This design was run with a modified .lib file in place of the original IHP SG13G2 PDK's. Gate delays, capacitances and power were changed (see the excerpt below), so these are not the results of the original IHP SG13G2. The PDK's .lef, .gds and wire RC files are unchanged.

## src/rtl/fetch_pkg.sv

```systemverilog
// fetch_pkg: shared constants for the instruction fetch front end
package fetch_pkg;
  localparam int INSTR_WIDTH = 32;
  localparam int PC_STEP = 4;
  localparam logic [INSTR_WIDTH-1:0] NOP_INSTR = 32'h0000_0013;
endpackage

```

## src/rtl/fetch_unit_if.sv

```systemverilog
// fetch_unit_if: imem request/response, redirect and instruction stream signals
interface fetch_unit_if import fetch_pkg::*; #(
  parameter int ADDR_WIDTH = 32
);
  logic imem_req;
  logic [ADDR_WIDTH-1:0] imem_addr;
  logic [INSTR_WIDTH-1:0] imem_rdata;
  logic redirect_valid;
  logic [ADDR_WIDTH-1:0] redirect_pc;
  logic instr_valid;
  logic instr_ready;
  logic [INSTR_WIDTH-1:0] instr;
  logic [ADDR_WIDTH-1:0] instr_pc;
  modport master (
    output imem_req, imem_addr, instr_valid, instr, instr_pc,
    input imem_rdata, redirect_valid, redirect_pc, instr_ready
  );
  modport slave (
    input imem_req, imem_addr, instr_valid, instr, instr_pc,
    output imem_rdata, redirect_valid, redirect_pc, instr_ready
  );
endinterface

```

## src/rtl/fetch_fifo.sv

```systemverilog
// fetch_fifo: synchronous FIFO with flush (overrides push), no read bypass
module fetch_fifo #(
  parameter int DEPTH = 4,
  parameter int WIDTH = 64,
  localparam int PW = $clog2(DEPTH),
  localparam int CW = $clog2(DEPTH + 1)
) (
  input  logic clk,
  input  logic rst,
  input  logic push_i,
  input  logic pop_i,
  input  logic flush_i,
  input  logic [WIDTH-1:0] data_i,
  output logic [WIDTH-1:0] data_o,
  output logic [CW-1:0] count_o
);
  logic [WIDTH-1:0] mem_q [DEPTH];
  logic [PW-1:0] wr_q, wr_d, rd_q, rd_d;
  logic [CW-1:0] cnt_q, cnt_d;
  logic do_push, do_pop;
  always_comb begin
    do_push = push_i && !flush_i;
    do_pop = pop_i && cnt_q != '0;
    wr_d = flush_i ? '0 : wr_q + PW'(do_push);
    rd_d = flush_i ? '0 : rd_q + PW'(do_pop);
    cnt_d = flush_i ? '0 : cnt_q + CW'(do_push) - CW'(do_pop);
  end
  always_ff @(posedge clk) begin
    if (rst) begin
      wr_q <= '0;
      rd_q <= '0;
      cnt_q <= '0;
    end else begin
      wr_q <= wr_d;
      rd_q <= rd_d;
      cnt_q <= cnt_d;
    end
  end
  always_ff @(posedge clk) if (do_push) mem_q[wr_q] <= data_i;
  always_ff @(posedge clk) if (!rst && do_push) assert (cnt_q != CW'(DEPTH));
  assign data_o = mem_q[rd_q];
  assign count_o = cnt_q;
endmodule

```

## src/rtl/fetch_unit.sv

```systemverilog
// fetch_unit: PC generator, 1-cycle synchronous imem interface and prefetch FIFO
module fetch_unit import fetch_pkg::*; #(
  parameter int ADDR_WIDTH = 32,
  parameter int DEPTH = 4,
  parameter logic [ADDR_WIDTH-1:0] RESET_PC = '0
) (
  input logic clk,
  input logic rst,
  fetch_unit_if.master bus
);
  typedef struct packed {
    logic [INSTR_WIDTH-1:0] instr;
    logic [ADDR_WIDTH-1:0] pc;
  } fetch_entry_t;
  localparam int CW = $clog2(DEPTH + 1);
  fetch_entry_t head, entry;
  logic [CW-1:0] count, occ;
  logic [ADDR_WIDTH-1:0] pc_q, pc_d, addr_q, addr, target;
  logic inflight_q, req, push, pop, valid, unused_ok;
  always_comb begin
    target = {bus.redirect_pc[ADDR_WIDTH-1:2], 2'b00};
    valid = !rst && count != '0;
    pop = valid && bus.instr_ready;
    // a redirect flushes the FIFO this cycle, so only the in-flight slot counts
    occ = (bus.redirect_valid ? '0 : count) + CW'(inflight_q);
    req = !rst && (occ < CW'(DEPTH) || pop);
    addr = bus.redirect_valid ? target : pc_q;
    pc_d = req ? addr + ADDR_WIDTH'(PC_STEP) : addr;
    push = !rst && inflight_q && !bus.redirect_valid;
    entry = '{instr: bus.imem_rdata, pc: addr_q};
  end
  always_ff @(posedge clk) begin
    if (rst) begin
      pc_q <= RESET_PC;
      inflight_q <= 1'b0;
      addr_q <= '0;
    end else begin
      pc_q <= pc_d;
      inflight_q <= req;
      addr_q <= addr;
    end
  end
  fetch_fifo #(.DEPTH(DEPTH), .WIDTH($bits(fetch_entry_t))) u_fifo (
    .clk(clk),
    .rst(rst),
    .push_i(push),
    .pop_i(pop),
    .flush_i(bus.redirect_valid),
    .data_i(entry),
    .data_o(head),
    .count_o(count)
  );
  assign bus.imem_req = req;
  assign bus.imem_addr = addr;
  assign bus.instr_valid = valid;
  assign bus.instr = valid ? head.instr : NOP_INSTR;
  assign bus.instr_pc = valid ? head.pc : '0;
  assign unused_ok = &{1'b0, bus.redirect_pc[1:0]};
endmodule
```

## src/flat_wrapper.sv

```systemverilog
// flat-port wrapper written by rule: the top's interface ports become plain ports
module fetch_unit_flat import fetch_pkg::*;
#(
  parameter int ADDR_WIDTH = 32,
  parameter int DEPTH = 4,
  parameter logic [ADDR_WIDTH-1:0] RESET_PC = '0
)
  (clk, rst, bus_imem_req, bus_imem_addr, bus_instr_valid, bus_instr, bus_instr_pc, bus_imem_rdata, bus_redirect_valid, bus_redirect_pc, bus_instr_ready);
  fetch_unit_if #(.ADDR_WIDTH(ADDR_WIDTH)) bus_i ();
  input logic clk;
  input logic rst;
  output wire logic [$bits(bus_i.imem_req)-1:0] bus_imem_req;
  output wire logic [$bits(bus_i.imem_addr)-1:0] bus_imem_addr;
  output wire logic [$bits(bus_i.instr_valid)-1:0] bus_instr_valid;
  output wire logic [$bits(bus_i.instr)-1:0] bus_instr;
  output wire logic [$bits(bus_i.instr_pc)-1:0] bus_instr_pc;
  input wire logic [$bits(bus_i.imem_rdata)-1:0] bus_imem_rdata;
  input wire logic [$bits(bus_i.redirect_valid)-1:0] bus_redirect_valid;
  input wire logic [$bits(bus_i.redirect_pc)-1:0] bus_redirect_pc;
  input wire logic [$bits(bus_i.instr_ready)-1:0] bus_instr_ready;
  assign bus_imem_req = bus_i.imem_req;
  assign bus_imem_addr = bus_i.imem_addr;
  assign bus_instr_valid = bus_i.instr_valid;
  assign bus_instr = bus_i.instr;
  assign bus_instr_pc = bus_i.instr_pc;
  assign bus_i.imem_rdata = bus_imem_rdata;
  assign bus_i.redirect_valid = bus_redirect_valid;
  assign bus_i.redirect_pc = bus_redirect_pc;
  assign bus_i.instr_ready = bus_instr_ready;
  fetch_unit #(.ADDR_WIDTH(ADDR_WIDTH), .DEPTH(DEPTH), .RESET_PC(RESET_PC)) u_core (.clk(clk), .rst(rst), .bus(bus_i));
endmodule
```

## config.mk

```make
export PLATFORM = ihp-sg13g2
export DESIGN_NAME = fetch_unit_flat
export DESIGN_NICKNAME = d
export VERILOG_FILES = /design/src/rtl/fetch_pkg.sv /design/src/rtl/fetch_unit_if.sv /design/src/rtl/fetch_fifo.sv /design/src/rtl/fetch_unit.sv /design/src/flat_wrapper.sv
export SDC_FILE = /design/constraint.sdc
export NUM_CORES = 1
export LEC_CHECK = 0
export BUFFER_PORTS_ARGS = -buffer_cell sg13g2_buf_2
export CAP_MARGIN = 20
export CORE_ASPECT_RATIO = 0.7
export CORE_UTILIZATION = 40
export CTS_BUF_LIST = sg13g2_buf_4
export DETAILED_ROUTE_END_ITERATION = 16
export LIB_FILES = /design/modified/sg13g2_stdcell_typ_1p20V_25C.lib
export PLACE_DENSITY_LB_ADDON = 0.08
export SLEW_MARGIN = 40
export SYNTH_ARGS = -nofsm -noshare
export SYNTH_HDL_FRONTEND = slang
export SYNTH_SLANG_ARGS = --single-unit
```

## constraint.sdc

```tcl
create_clock -name clk -period 4.3 [get_ports clk]
set_input_delay 0.43 -clock clk [delete_from_list [all_inputs] [get_ports clk]]
set_output_delay 0.43 -clock clk [all_outputs]
set_load 0.1 [all_outputs]
```

## ihp-sg13g2_excerpts/config.mk

```make
# Some lines of ihp-sg13g2/config.mk
# The design's config.mk overrides what is set with ?=.
export DONT_USE_CELLS += \
sg13g2_lgcp_1 \
sg13g2_sighold \
sg13g2_slgcp_1 \
sg13g2_dfrbp_2
export IO_PLACER_V ?= Metal2
export IO_PLACER_H ?= Metal3
export CORE_MARGIN ?= 17.5
export PLACE_DENSITY ?= 0.65
export MIN_ROUTING_LAYER    ?= Metal2
export MAX_ROUTING_LAYER    ?= Metal5
```

## ihp-sg13g2_excerpts/tech.lef

```lef
# Some lines of ihp-sg13g2/lef/sg13g2_tech.lef
LAYER Metal2
  TYPE ROUTING ;
  DIRECTION VERTICAL ;
  PITCH 0.48 ;
  WIDTH 0.20 ;
END Metal2
LAYER Metal3
  TYPE ROUTING ;
  DIRECTION HORIZONTAL ;
  PITCH 0.42 ;
  WIDTH 0.20 ;
END Metal3
LAYER Metal4
  TYPE ROUTING ;
  DIRECTION VERTICAL ;
  PITCH 0.48 ;
  WIDTH 0.20 ;
END Metal4
LAYER Metal5
  TYPE ROUTING ;
  DIRECTION HORIZONTAL ;
  PITCH 0.42 ;
  WIDTH 0.20 ;
END Metal5
# Some lines of ihp-sg13g2/lef/sg13g2_stdcell.lef
SITE CoreSite
  CLASS CORE ;
  SIZE 0.48 BY 3.78 ;
END CoreSite
```

## ihp-sg13g2_excerpts/setRC.tcl

```tcl
# Some lines of ihp-sg13g2/setRC.tcl
# Resistance in kohm and capacitance in pF, per um of wire. Final timing uses extracted values instead.
set_layer_rc -layer Metal2 -resistance 2.53519E-03 -capacitance 1.69121E-04
set_layer_rc -layer Metal3 -resistance 1.54329E-03 -capacitance 1.82832E-04
set_layer_rc -layer Metal4 -resistance 6.31424E-04 -capacitance 1.66454E-04
set_layer_rc -layer Metal5 -resistance 6.84051E-04 -capacitance 8.57431E-05
set_wire_rc -signal -resistance 2.07259E-03 -capacitance 1.73072E-04
set_wire_rc -clock -resistance 2.48603E-03 -capacitance 1.44812E-04
```

## ihp-sg13g2_excerpts/modified/cells.lib

```liberty
/* Modified .lib (not the original IHP SG13G2 values) */
/* An excerpt, not the whole library; the values are the modified ones that the flow read. It holds,
   for a selection of cell families, the type with the most instances after synthesis. Some cells of
   the worst setup path after synthesis are included. Some of that path's arcs have their delay
   table, with only the index points near the path's slews and loads. Where several tables fit an
   arc's edges, the slowest sets its delay; tables that set no delay on this path are left out.
   Further tables are examples, with their first few index points only. Other cells, attributes and
   tables are omitted. */
/* /design/modified/sg13g2_stdcell_typ_1p20V_25C.lib (modified) */
library (sg13g2_stdcell_typ_1p20V_25C) {
  delay_model : table_lookup;
  capacitive_load_unit (1,pf);
  leakage_power_unit : "1pW";
  time_unit : "1ns";
  voltage_unit : "1V";
  nom_voltage : 1.2;
  power_lut_template (POWER_7x7ds1) {
    variable_1 : input_transition_time;
    variable_2 : total_output_net_capacitance;
  }
  lu_table_template (TIMING_DELAY_7x7ds1) {
    variable_1 : input_net_transition;
    variable_2 : total_output_net_capacitance;
  }
  power_lut_template (passive_POWER_7x1ds1) {
    variable_1 : input_transition_time;
  }
  cell (sg13g2_a21oi_1) {
    area : 9.072;
    cell_leakage_power : 56.0937;
    pin (Y) {
      direction : "output";
      function : "!((A1*A2)+B1)";
      timing () {
        related_pin : "A1";
        timing_sense : negative_unate;
        timing_type : combinational;
        cell_rise (TIMING_DELAY_7x7ds1) {
          index_1 ("0.0186, 0.0966, 0.174");
          index_2 ("0.001, 0.0234");
          values ( \
            "0.0652052, 0.248397", \
            "0.10098, 0.293515", \
            "0.120564, 0.331448" \
          );
        }
      }
    }
    pin (A1) {
      direction : "input";
      capacitance : 0.00316462;
    }
    pin (A2) {
      direction : "input";
      capacitance : 0.00320196;
    }
    pin (B1) {
      direction : "input";
      capacitance : 0.0030222;
    }
  }
  cell (sg13g2_and2_1) {
    area : 9.072;
    cell_leakage_power : 59.1723;
    pin (X) {
      direction : "output";
      function : "(A*B)";
      timing () {
        related_pin : "A";
        timing_sense : positive_unate;
        timing_type : combinational;
        cell_rise (TIMING_DELAY_7x7ds1) {
          index_1 ("0.0186, 0.0966, 0.174");
          index_2 ("0.001, 0.0234, 0.039");
          values ( \
            "0.0616567, 0.125626, 0.16627", \
            "0.0915931, 0.156468, 0.197041", \
            "0.111238, 0.176881, 0.217665" \
          );
        }
      }
      internal_power () {
        related_pin : "B";
        rise_power (POWER_7x7ds1) {
          index_1 ("0.0186, 0.0966, 0.174");
          index_2 ("0.001, 0.0234, 0.039");
          values ( \
            "0.0105686, 0.0111129, 0.0111161", \
            "0.0102351, 0.0107224, 0.0108527", \
            "0.0101744, 0.0105806, 0.0106276" \
          );
        }
      }
    }
    pin (A) {
      direction : "input";
      capacitance : 0.0029748;
    }
    pin (B) {
      direction : "input";
      capacitance : 0.00296726;
    }
  }
  cell (sg13g2_buf_1) {
    area : 7.2576;
    cell_leakage_power : 95.9758;
    pin (X) {
      direction : "output";
      function : "A";
    }
    pin (A) {
      direction : "input";
      capacitance : 0.00285187;
    }
  }
  cell (sg13g2_buf_2) {
    area : 9.072;
    pin (X) {
      direction : "output";
      function : "A";
      timing () {
        related_pin : "A";
        timing_sense : positive_unate;
        timing_type : combinational;
        cell_fall (TIMING_DELAY_7x7ds1) {
          index_1 ("0.0186, 0.0966");
          index_2 ("0.001, 0.0468");
          values ( \
            "0.0531115, 0.106634", \
            "0.084676, 0.13933" \
          );
        }
      }
    }
    pin (A) {
      direction : "input";
      capacitance : 0.00330027;
    }
  }
  cell (sg13g2_dfrbpq_1) {
    area : 48.9888;
    cell_leakage_power : 316.52;
    pin (Q) {
      direction : "output";
      function : "IQ";
      timing () {
        related_pin : "CLK";
        timing_sense : non_unate;
        timing_type : rising_edge;
        cell_rise (TIMING_DELAY_7x7ds1) {
          index_1 ("0.0186, 0.0966, 0.174");
          index_2 ("0.001, 0.0234");
          values ( \
            "0.12505, 0.177245", \
            "0.155106, 0.207762", \
            "0.175642, 0.2282" \
          );
        }
      }
    }
    pin (CLK) {
      direction : "input";
      capacitance : 0.00337901;
      internal_power () {
        rise_power (passive_POWER_7x1ds1) {
          index_1 ("0.0186, 0.0966, 0.174");
          values ( \
            "0.0117096, 0.0113001, 0.0113281" \
          );
        }
      }
    }
    pin (D) {
      direction : "input";
      capacitance : 0.00173194;
    }
    pin (RESET_B) {
      direction : "input";
      capacitance : 0.00620573;
    }
    ff (IQ,IQN) {
      clear : "RESET_B'";
      clocked_on : "CLK";
      next_state : "D";
    }
  }
  cell (sg13g2_inv_1) {
    area : 5.4432;
    cell_leakage_power : 30.8716;
    pin (Y) {
      direction : "output";
      function : "!(A)";
      timing () {
        related_pin : "A";
        timing_sense : negative_unate;
        timing_type : combinational;
        cell_fall (TIMING_DELAY_7x7ds1) {
          index_1 ("0.3294, 0.6408");
          index_2 ("0.001, 0.0234, 0.039");
          values ( \
            "0.0767617, 0.243408, 0.31195", \
            "0.0990796, 0.33371, 0.426581" \
          );
        }
      }
    }
    pin (A) {
      direction : "input";
      capacitance : 0.00361299;
    }
  }
  cell (sg13g2_mux2_1) {
    area : 18.144;
    cell_leakage_power : 105.926;
    pin (X) {
      direction : "output";
      function : "(!S*A0)+(S*A1)";
      timing () {
        related_pin : "S";
        timing_sense : negative_unate;
        timing_type : combinational;
        when : "(A0 * !A1)";
        cell_rise (TIMING_DELAY_7x7ds1) {
          index_1 ("0.0186, 0.0966");
          index_2 ("0.039, 0.0648, 0.108");
          values ( \
            "0.287894, 0.378204, 0.529203", \
            "0.330002, 0.42043, 0.57131" \
          );
        }
      }
      internal_power () {
        related_pin : "S";
        rise_power (POWER_7x7ds1) {
          index_1 ("0.0186, 0.0966, 0.174");
          index_2 ("0.001, 0.0234");
          values ( \
            "0.00835063, 0.00870078", \
            "0.0082666, 0.00859899", \
            "0.00823789, 0.00850515" \
          );
        }
      }
    }
    pin (A0) {
      direction : "input";
      capacitance : 0.00266933;
    }
    pin (A1) {
      direction : "input";
      capacitance : 0.00276923;
    }
    pin (S) {
      direction : "input";
      capacitance : 0.0048483;
    }
  }
  cell (sg13g2_nand3_1) {
    area : 9.072;
    cell_leakage_power : 58.4138;
    pin (Y) {
      direction : "output";
      function : "!(A*B*C)";
    }
    pin (A) {
      direction : "input";
      capacitance : 0.00267819;
    }
    pin (B) {
      direction : "input";
      capacitance : 0.00279883;
    }
    pin (C) {
      direction : "input";
      capacitance : 0.00277063;
    }
  }
  cell (sg13g2_nand4_1) {
    area : 10.8864;
    pin (Y) {
      direction : "output";
      function : "!(A*B*C*D)";
      timing () {
        related_pin : "D";
        timing_sense : negative_unate;
        timing_type : combinational;
        cell_fall (TIMING_DELAY_7x7ds1) {
          index_1 ("0.174, 0.3294");
          index_2 ("0.001, 0.0234");
          values ( \
            "0.14168, 0.351048", \
            "0.170789, 0.396497" \
          );
        }
      }
    }
    pin (A) {
      direction : "input";
      capacitance : 0.00267006;
    }
    pin (B) {
      direction : "input";
      capacitance : 0.00279962;
    }
    pin (C) {
      direction : "input";
      capacitance : 0.00281704;
    }
    pin (D) {
      direction : "input";
      capacitance : 0.00278939;
    }
  }
  cell (sg13g2_nor2_1) {
    area : 7.2576;
    cell_leakage_power : 48.9249;
    pin (Y) {
      direction : "output";
      function : "!(A+B)";
    }
    pin (A) {
      direction : "input";
      capacitance : 0.00386166;
    }
    pin (B) {
      direction : "input";
      capacitance : 0.00370721;
    }
  }
  cell (sg13g2_nor4_2) {
    area : 21.7728;
    pin (Y) {
      direction : "output";
      function : "!(A+B+C+D)";
      timing () {
        related_pin : "A";
        timing_sense : negative_unate;
        timing_type : combinational;
        cell_rise (TIMING_DELAY_7x7ds1) {
          index_1 ("0.0186, 0.0966, 0.174");
          index_2 ("0.001, 0.0468");
          values ( \
            "0.127885, 0.444031", \
            "0.157159, 0.473938", \
            "0.176311, 0.496402" \
          );
        }
      }
    }
    pin (A) {
      direction : "input";
      capacitance : 0.00731378;
    }
    pin (B) {
      direction : "input";
      capacitance : 0.00726079;
    }
    pin (C) {
      direction : "input";
      capacitance : 0.00720352;
    }
    pin (D) {
      direction : "input";
      capacitance : 0.00702814;
    }
  }
  cell (sg13g2_o21ai_1) {
    area : 9.072;
    cell_leakage_power : 54.4552;
    pin (Y) {
      direction : "output";
      function : "!((A1+A2)*B1)";
      timing () {
        related_pin : "A1";
        timing_sense : negative_unate;
        timing_type : combinational;
        cell_rise (TIMING_DELAY_7x7ds1) {
          index_1 ("0.0186, 0.0966");
          index_2 ("0.001, 0.0234, 0.039");
          values ( \
            "0.0888992, 0.297424, 0.440209", \
            "0.126813, 0.340523, 0.483684" \
          );
        }
      }
    }
    pin (A1) {
      direction : "input";
      capacitance : 0.00401214;
    }
    pin (A2) {
      direction : "input";
      capacitance : 0.00397531;
    }
    pin (B1) {
      direction : "input";
      capacitance : 0.00381946;
    }
  }
  cell (sg13g2_or3_1) {
    area : 12.7008;
    cell_leakage_power : 53.6461;
    pin (X) {
      direction : "output";
      function : "(A+B+C)";
      timing () {
        related_pin : "A";
        timing_sense : positive_unate;
        timing_type : combinational;
        cell_rise (TIMING_DELAY_7x7ds1) {
          index_1 ("0.0186, 0.0966, 0.174");
          index_2 ("0.001, 0.0234");
          values ( \
            "0.0561641, 0.115011", \
            "0.0917345, 0.150925", \
            "0.115918, 0.176058" \
          );
        }
      }
    }
    pin (A) {
      direction : "input";
      capacitance : 0.00313902;
    }
    pin (B) {
      direction : "input";
      capacitance : 0.00305843;
    }
    pin (C) {
      direction : "input";
      capacitance : 0.00290773;
    }
  }
  cell (sg13g2_tiehi) {
    area : 7.2576;
    cell_leakage_power : 33.6783;
    pin (L_HI) {
      direction : "output";
      function : "1";
    }
  }
  cell (sg13g2_xnor2_1) {
    area : 14.5152;
    cell_leakage_power : 130.494;
    pin (Y) {
      direction : "output";
      function : "!(A^B)";
      timing () {
        related_pin : "A";
        timing_sense : non_unate;
        timing_type : combinational;
        cell_rise (TIMING_DELAY_7x7ds1) {
          index_1 ("0.0186, 0.0966");
          index_2 ("0.001, 0.0234");
          values ( \
            "0.0576599, 0.1976", \
            "0.0868541, 0.231698" \
          );
        }
      }
    }
    pin (A) {
      direction : "input";
      capacitance : 0.00657749;
    }
    pin (B) {
      direction : "input";
      capacitance : 0.00595332;
    }
  }
}
```

The following results are with the modified .lib, not the original.
Yosys cells after proc, flatten, opt, wreduce, memory -nomap -nowiden

Memory sizes are Yosys's and may differ from the RTL's. A register that Yosys moved wholly into a read port is not among the register bits.
Cells that the tools add are included.

$add $sub $neg: 6
$lt $le $gt $ge: 1
Mux-type cells: 8
Reductions and logical operators: 12

Operators by type and width:

| cell                    | count |
|---|---|
| $mux W32                | 4 |
| $add A32 B3 Y32 const B | 1 |
| $logic_and A1 B1 Y1     | 7 |
| $add A3 B1 Y3           | 2 |
| $add A2 B1 Y2           | 2 |
| $lt A3 B3 Y1 const B    | 1 |
| $mux W3                 | 1 |
| $reduce_bool A3 Y1      | 1 |
| $sub A3 B1 Y3           | 1 |
| $logic_not A1 Y1        | 2 |
| $mux W1                 | 2 |
| $mux W2                 | 1 |
| $reduce_or A2 Y1        | 1 |
| $logic_or A1 B1 Y1      | 1 |

Register bits after elaboration: 72
Bits in writable memories: 256
Input port bits: 68
Output and inout bits: 98
Logic and storage cells: 34
Memories: 1

Memory list:

| name                | depth | bits a word | rd ports | clocked after Yosys merged registers in | wr ports | RTL line         | text |
|---|---|---|---|---|---|---|---|
| u_core.u_fifo.mem_q | 4     | 64          | 1        | 1                                       | 1        | fetch_fifo.sv:17 | `logic [WIDTH-1:0] mem_q [DEPTH];` |

Longest topological paths before layout

Depth in word-level cells: 6
Gate-level depth with buffers: 10
Depth with buffers taken out: 7

Modules after synthesis

From an unflattened synthesis, not the netlist that was laid out.

Cells, all modules: 1032
Area, all modules: 27616.9 µm²

Modules (own cells, without submodules):

| module     | instances | cells an instance | area each (µm²) | sequential area each (µm²) |
|---|---|---|---|---|
| fetch_fifo | 1         | 663               | 21364.6         | 12884.1 |
| fetch_unit | 1         | 369               | 6252.3          | 3086.3 |

Least setup slack after synthesis

Ideal clock, no wire load.

Kind: input-to-reg
From: input bus_redirect_valid
To: register u_core.pc_q[29]
Library setup time: 101 ps
Arrival time: 2022 ps
Data required time: 4199 ps
Slack: 2177 ps
Cell stages on the path: 8
Buffers on the path: 2
Cells stage by stage: buf_16 > mux2_1 > inv_1 > nor4_2 > nand4_1 > buf_2 > nor3_2 > mux2_1

RTL lines:

| element               | RTL line           | text |
|---|---|---|
| from (decl)           | flat_wrapper.sv:18 | `input wire logic [$bits(bus_i.redirect_valid)-1:0] bus_redirect_valid;` |
| $mux W32              | fetch_unit.sv:27   | `addr = bus.redirect_valid ? target : pc_q;` |
| net bus_imem_addr[23] | flat_wrapper.sv:13 | `output wire logic [$bits(bus_i.imem_addr)-1:0] bus_imem_addr;` |
| $add A32 B3 Y32       | fetch_unit.sv:28   | `pc_d = req ? addr + ADDR_WIDTH'(PC_STEP) : addr;` |
| $mux W32              | fetch_unit.sv:28   |  |
| to (signal assigned)  | fetch_unit.sv:38   | `pc_q <= pc_d;` |
| to (decl)             | fetch_unit.sv:18   | `logic [ADDR_WIDTH-1:0] pc_q, pc_d, addr_q, addr, target;` |

The timed path passes the listed nets, and every way through them passes these cells.
A chain may end at the register's enable or synchronous reset.

Cells and area after synthesis, for the excerpt's cell types

Instances and area:

| cell                          | count | area (µm²) |
|---|---|---|
| dfrbpq_1                      | 326   | 15970.3 |
| mux2_1                        | 285   | 5171.0 |
| and2_1                        | 68    | 616.9 |
| buf_1                         | 63    | 457.2 |
| nor2_1                        | 39    | 283.0 |
| nand3_1                       | 17    | 154.2 |
| a21oi_1                       | 13    | 117.9 |
| xnor2_1                       | 10    | 145.2 |
| buf_2                         | 9     | 81.6 |
| nand4_1                       | 8     | 87.1 |
| o21ai_1                       | 7     | 63.5 |
| inv_1                         | 6     | 32.7 |
| or3_1                         | 3     | 38.1 |
| nor4_2                        | 2     | 43.5 |
| tiehi                         | 1     | 7.3 |
| types not in the excerpt (22) | 180   | 3841.0 |
| all cells                     | 1037  | 27110.7 |

Cell delays on the worst setup path before layout

Ideal clock, no wire load.

Kind: input-to-reg
Input arrival: 0.4300 ns

Arc by arc:

| cell    | pins   | edge in and out | input slew (ns) | load (pF) | arc delay (ns) |
|---|---|---|---|---|---|
| buf_16  | A to X | fall to fall    | 0.0000          | 0.0547    | 0.0555 |
| mux2_1  | S to X | fall to rise    | 0.0222          | 0.1075    | 0.5293 |
| inv_1   | A to Y | rise to fall    | 0.5584          | 0.0110    | 0.1900 |
| nor4_2  | A to Y | fall to rise    | 0.1509          | 0.0088    | 0.2248 |
| nand4_1 | D to Y | rise to fall    | 0.1751          | 0.0032    | 0.1629 |
| buf_2   | A to X | fall to fall    | 0.0927          | 0.0181    | 0.1035 |
| nor3_2  | B to Y | fall to rise    | 0.0369          | 0.0049    | 0.1011 |
| mux2_1  | S to X | rise to fall    | 0.1121          | 0.0017    | 0.2248 |

Arrival time: 2.0220 ns
Data required time: 4.1993 ns
Slack: 2.1773 ns

The following results are with the modified .lib, not the original.
==> metrics <==
status=completed; port bufs=163; CP peak stage delay=0.40 ns; Tapcells=0; detailed-route via count=8872; CP max-delay cell=mux4_1; Congestion Overflow GR=0; Yosys reg bits=326; Post-CTS Setup Inserts=0; # rows=57; routability cong.=0.5508; worst path required time=3.87 ns; first-pass GRT wire length=73040 um; 1st-iter DRT viols=216; Final WS setup=1.750 ns; Worst Hold End=u_core.u_fifo.mem_q[1][61]$_DFFE_PP_; power per standard cell area=213.0 nW/um^2; share of layout cells above drive strength 1=0.1512; Hold Path Class=input pin to flop; r2r endpoint=u_core.pc_q[29]$_SDFF_PP0_; worst r2r src=u_core.u_fifo.count_o[0]$_SDFF_PP0_; Area Overhead vs Synth=17.74%; sequential fraction of the synthesis area=0.5891; Cells after Synth=1037; startpoint types=flop; critical path arrival=2.12 ns; Die W=346.2 um; setup violators final=0; Top Family by Delay on Critical Path=buffers and inverters; Slew Viols, Final=0; Via-to-Cell Ratio=5.453; maxcap violations=0; Clk Latency, worst-skew pair=0.39 ns; Setup Skew=0.01298 ns; total wire length=47640 um; Worst setup EP type=output pin; clock buffer count from CTS=60; fmax=392.2 MHz; mean area per synthesized cell=26.14 sq um; WP buf/inv=4; Die Y=252.8 um; R2R cell count=7; DR WL/cell=29.28 um; Worst Max-Slew Pin Slew=0.7079 ns; Hold Crit Depth=2; Worst-path clk slew=0.05 ns; Die ar.=87520 sq um; number of global-route vias before repair=10.08k; Crit Path Max Fanout=8; IO Pins=166; Max Buffers Root-to-Sink=3; cell mode on critical path=buf_1; worst path cell trace=buf_1 > buf_1 > buf_1 > mux4_1 > and2_1 > buf_2; final hold viol count=0; synth warn=1; part of the cycle the worst path needs=0.5930; Setup TNS Final=0 ns; Hold Startpoint=bus_imem_rdata[29]; CTS sink count=326; largest net degree at the start of global routing=9; GRT Total Usage=0.07126; Netlist cell types=37; starting density of the core=0.4052; CORE AREA=66910 sq um; # nets final=1666; H-tree depth=3; worst rel slew slack=0.7177; critical path class=flop to output pin; Top FF cell, synth=dfrbpq_1; DRC violations left=0; pins over their fanout limit=0; CTS Hold Bufs=0; Reg2Reg Setup Slack=2.38 ns; initial antenna violation count=0; VDD IR-drop max=0.005284 V; antenna-violating nets left=0; HPWL after DPL=36820 um; Pleak=1373 nW; # resized after CTS=0; router iterations before antenna repair=4; CTS tree=built; worst slack at placement=1.739 ns; RSZ-0062 raised after global routing=false; Period minus WS final=2.550 ns; Post-Syn Area=27110 sq um; Final Core Density=0.4770; ANT cells=0; CTS Root Cell=buf_4
-- routing by layer --
metal	wire length, um	share of wire	track usage
Metal3	24070	0.51	0.1326
Metal4	74	0.0016	0
Metal5	0	0	0
Metal2	23500	0.49	0.1536
-- cell usage in the layout (no fill, tap or decap), drive strengths merged, types with 32 or more instances in the layout --
cell type and count:
inv 32, mux4 64, nor2 41, nor2b 38
mux2 289, dfrbpq 326, and2 68, buf 321
tiehi 326
-- power breakdown --
part           total [mW]  switching (mW)  internal, mW
sequential           4.80          0.0916          4.71
clock                1.39           0.822         0.569
combinational       0.605           0.332         0.272
total                6.80            1.25          5.55
-- stage by stage --
step                      cells  power, mW  instance area, sq um  hold WS (ns)
final                      1627      6.798                 31920        0.2685
after global routing       1627      7.036                 31920        0.2013
after CTS                  1627      6.852                 31920        0.2266
after detailed placement   1536      5.469                 30820        0.2816
after global placement     1536      5.464                 30820        0.2731
after floorplan            1362      5.321                 29470        0.2417
-- layout make-up --
| cell class | count | area [sq um] |
|---|---|---|
| fillers | 3772 | 34990 |
| flip-flops and latches | 326 | 15970 |
| multi-input cells | 622 | 10300 |
| tie cells | 326 | 2366 |
| repair buffers | 256 | 2156 |
| clock buffers | 65 | 943.5 |
| clock inverters | 26 | 152.4 |
| inverters | 6 | 32.66 |
-- worst reg2reg max path: stages, from the launching register on --
cell      delay [ns]
dfrbpq_1        0.20
nand3_1         0.14
xnor2_1         0.24
a221oi_1        0.27
buf_1           0.21
nand4_1         0.36
nor3_2          0.18
mux2_1          0.24
-- worst max path at each step --
stage / from / to / slack (ns) / cells past startpoint
floorplan: bus_redirect_valid / u_core.pc_q[29]$_SDFF_PP0_ / 2.18 / 8
global placement: bus_redirect_valid / u_core.pc_q[29]$_SDFF_PP0_ / 1.75 / 10
detailed placement: bus_redirect_valid / u_core.pc_q[29]$_SDFF_PP0_ / 1.74 / 10
CTS: u_core.u_fifo.rd_q[0]$_SDFF_PP0_ / bus_instr[9] / 1.64 / 6
global route: u_core.u_fifo.count_o[1]$_SDFF_PP0_ / bus_instr[2] / 1.51 / 7
finish: u_core.u_fifo.rd_q[0]$_SDFF_PP0_ / bus_instr[9] / 1.75 / 6
-- cells in the mapped netlist (6+ instances only) --
library cell	instances	share of area
nor2b_1	36	0.012
o21ai_1	7	0.0023
nand4_1	8	0.0032
a21oi_1	13	0.0044
buf_8	6	0.0052
and2_1	68	0.023
buf_2	9	0.0030
nand2_1	17	0.0046
xnor2_1	10	0.0054
mux4_1	64	0.090
nand3_1	17	0.0057
mux2_1	285	0.19
nor2_1	39	0.010
xor2_1	10	0.0054
nor3_1	6	0.0020
inv_1	6	0.0012
dfrbpq_1	326	0.59
buf_1	63	0.017
a21o_1	8	0.0037
-- logic make-up (layout without fill, tap and decap cells) --
logic type | after synthesis | in the layout | share of synthesized area
buffers and inverters | 88 | 353 | 0.03072
multiplexers | 353 | 353 | 0.2836
other | 1 | 326 | 0.0002677
XOR/XNOR | 20 | 20 | 0.01071
AND/OR/NAND/NOR | 216 | 216 | 0.07275
flip-flops | 326 | 326 | 0.5891
AO/OA/AOI/OAI | 33 | 33 | 0.01285
-- flip-flops by register name (all words and copies together) (netlist names) --
signal,cells
u_core.u_fifo.mem_q,256
u_core.addr_q,32
u_core.pc_q,30
u_core.u_fifo.count_o,3
u_core.u_fifo.rd_q,2
u_core.u_fifo.wr_q,2
u_core.inflight_q,1
No activity file was read; power rests on OpenSTA's default activity.
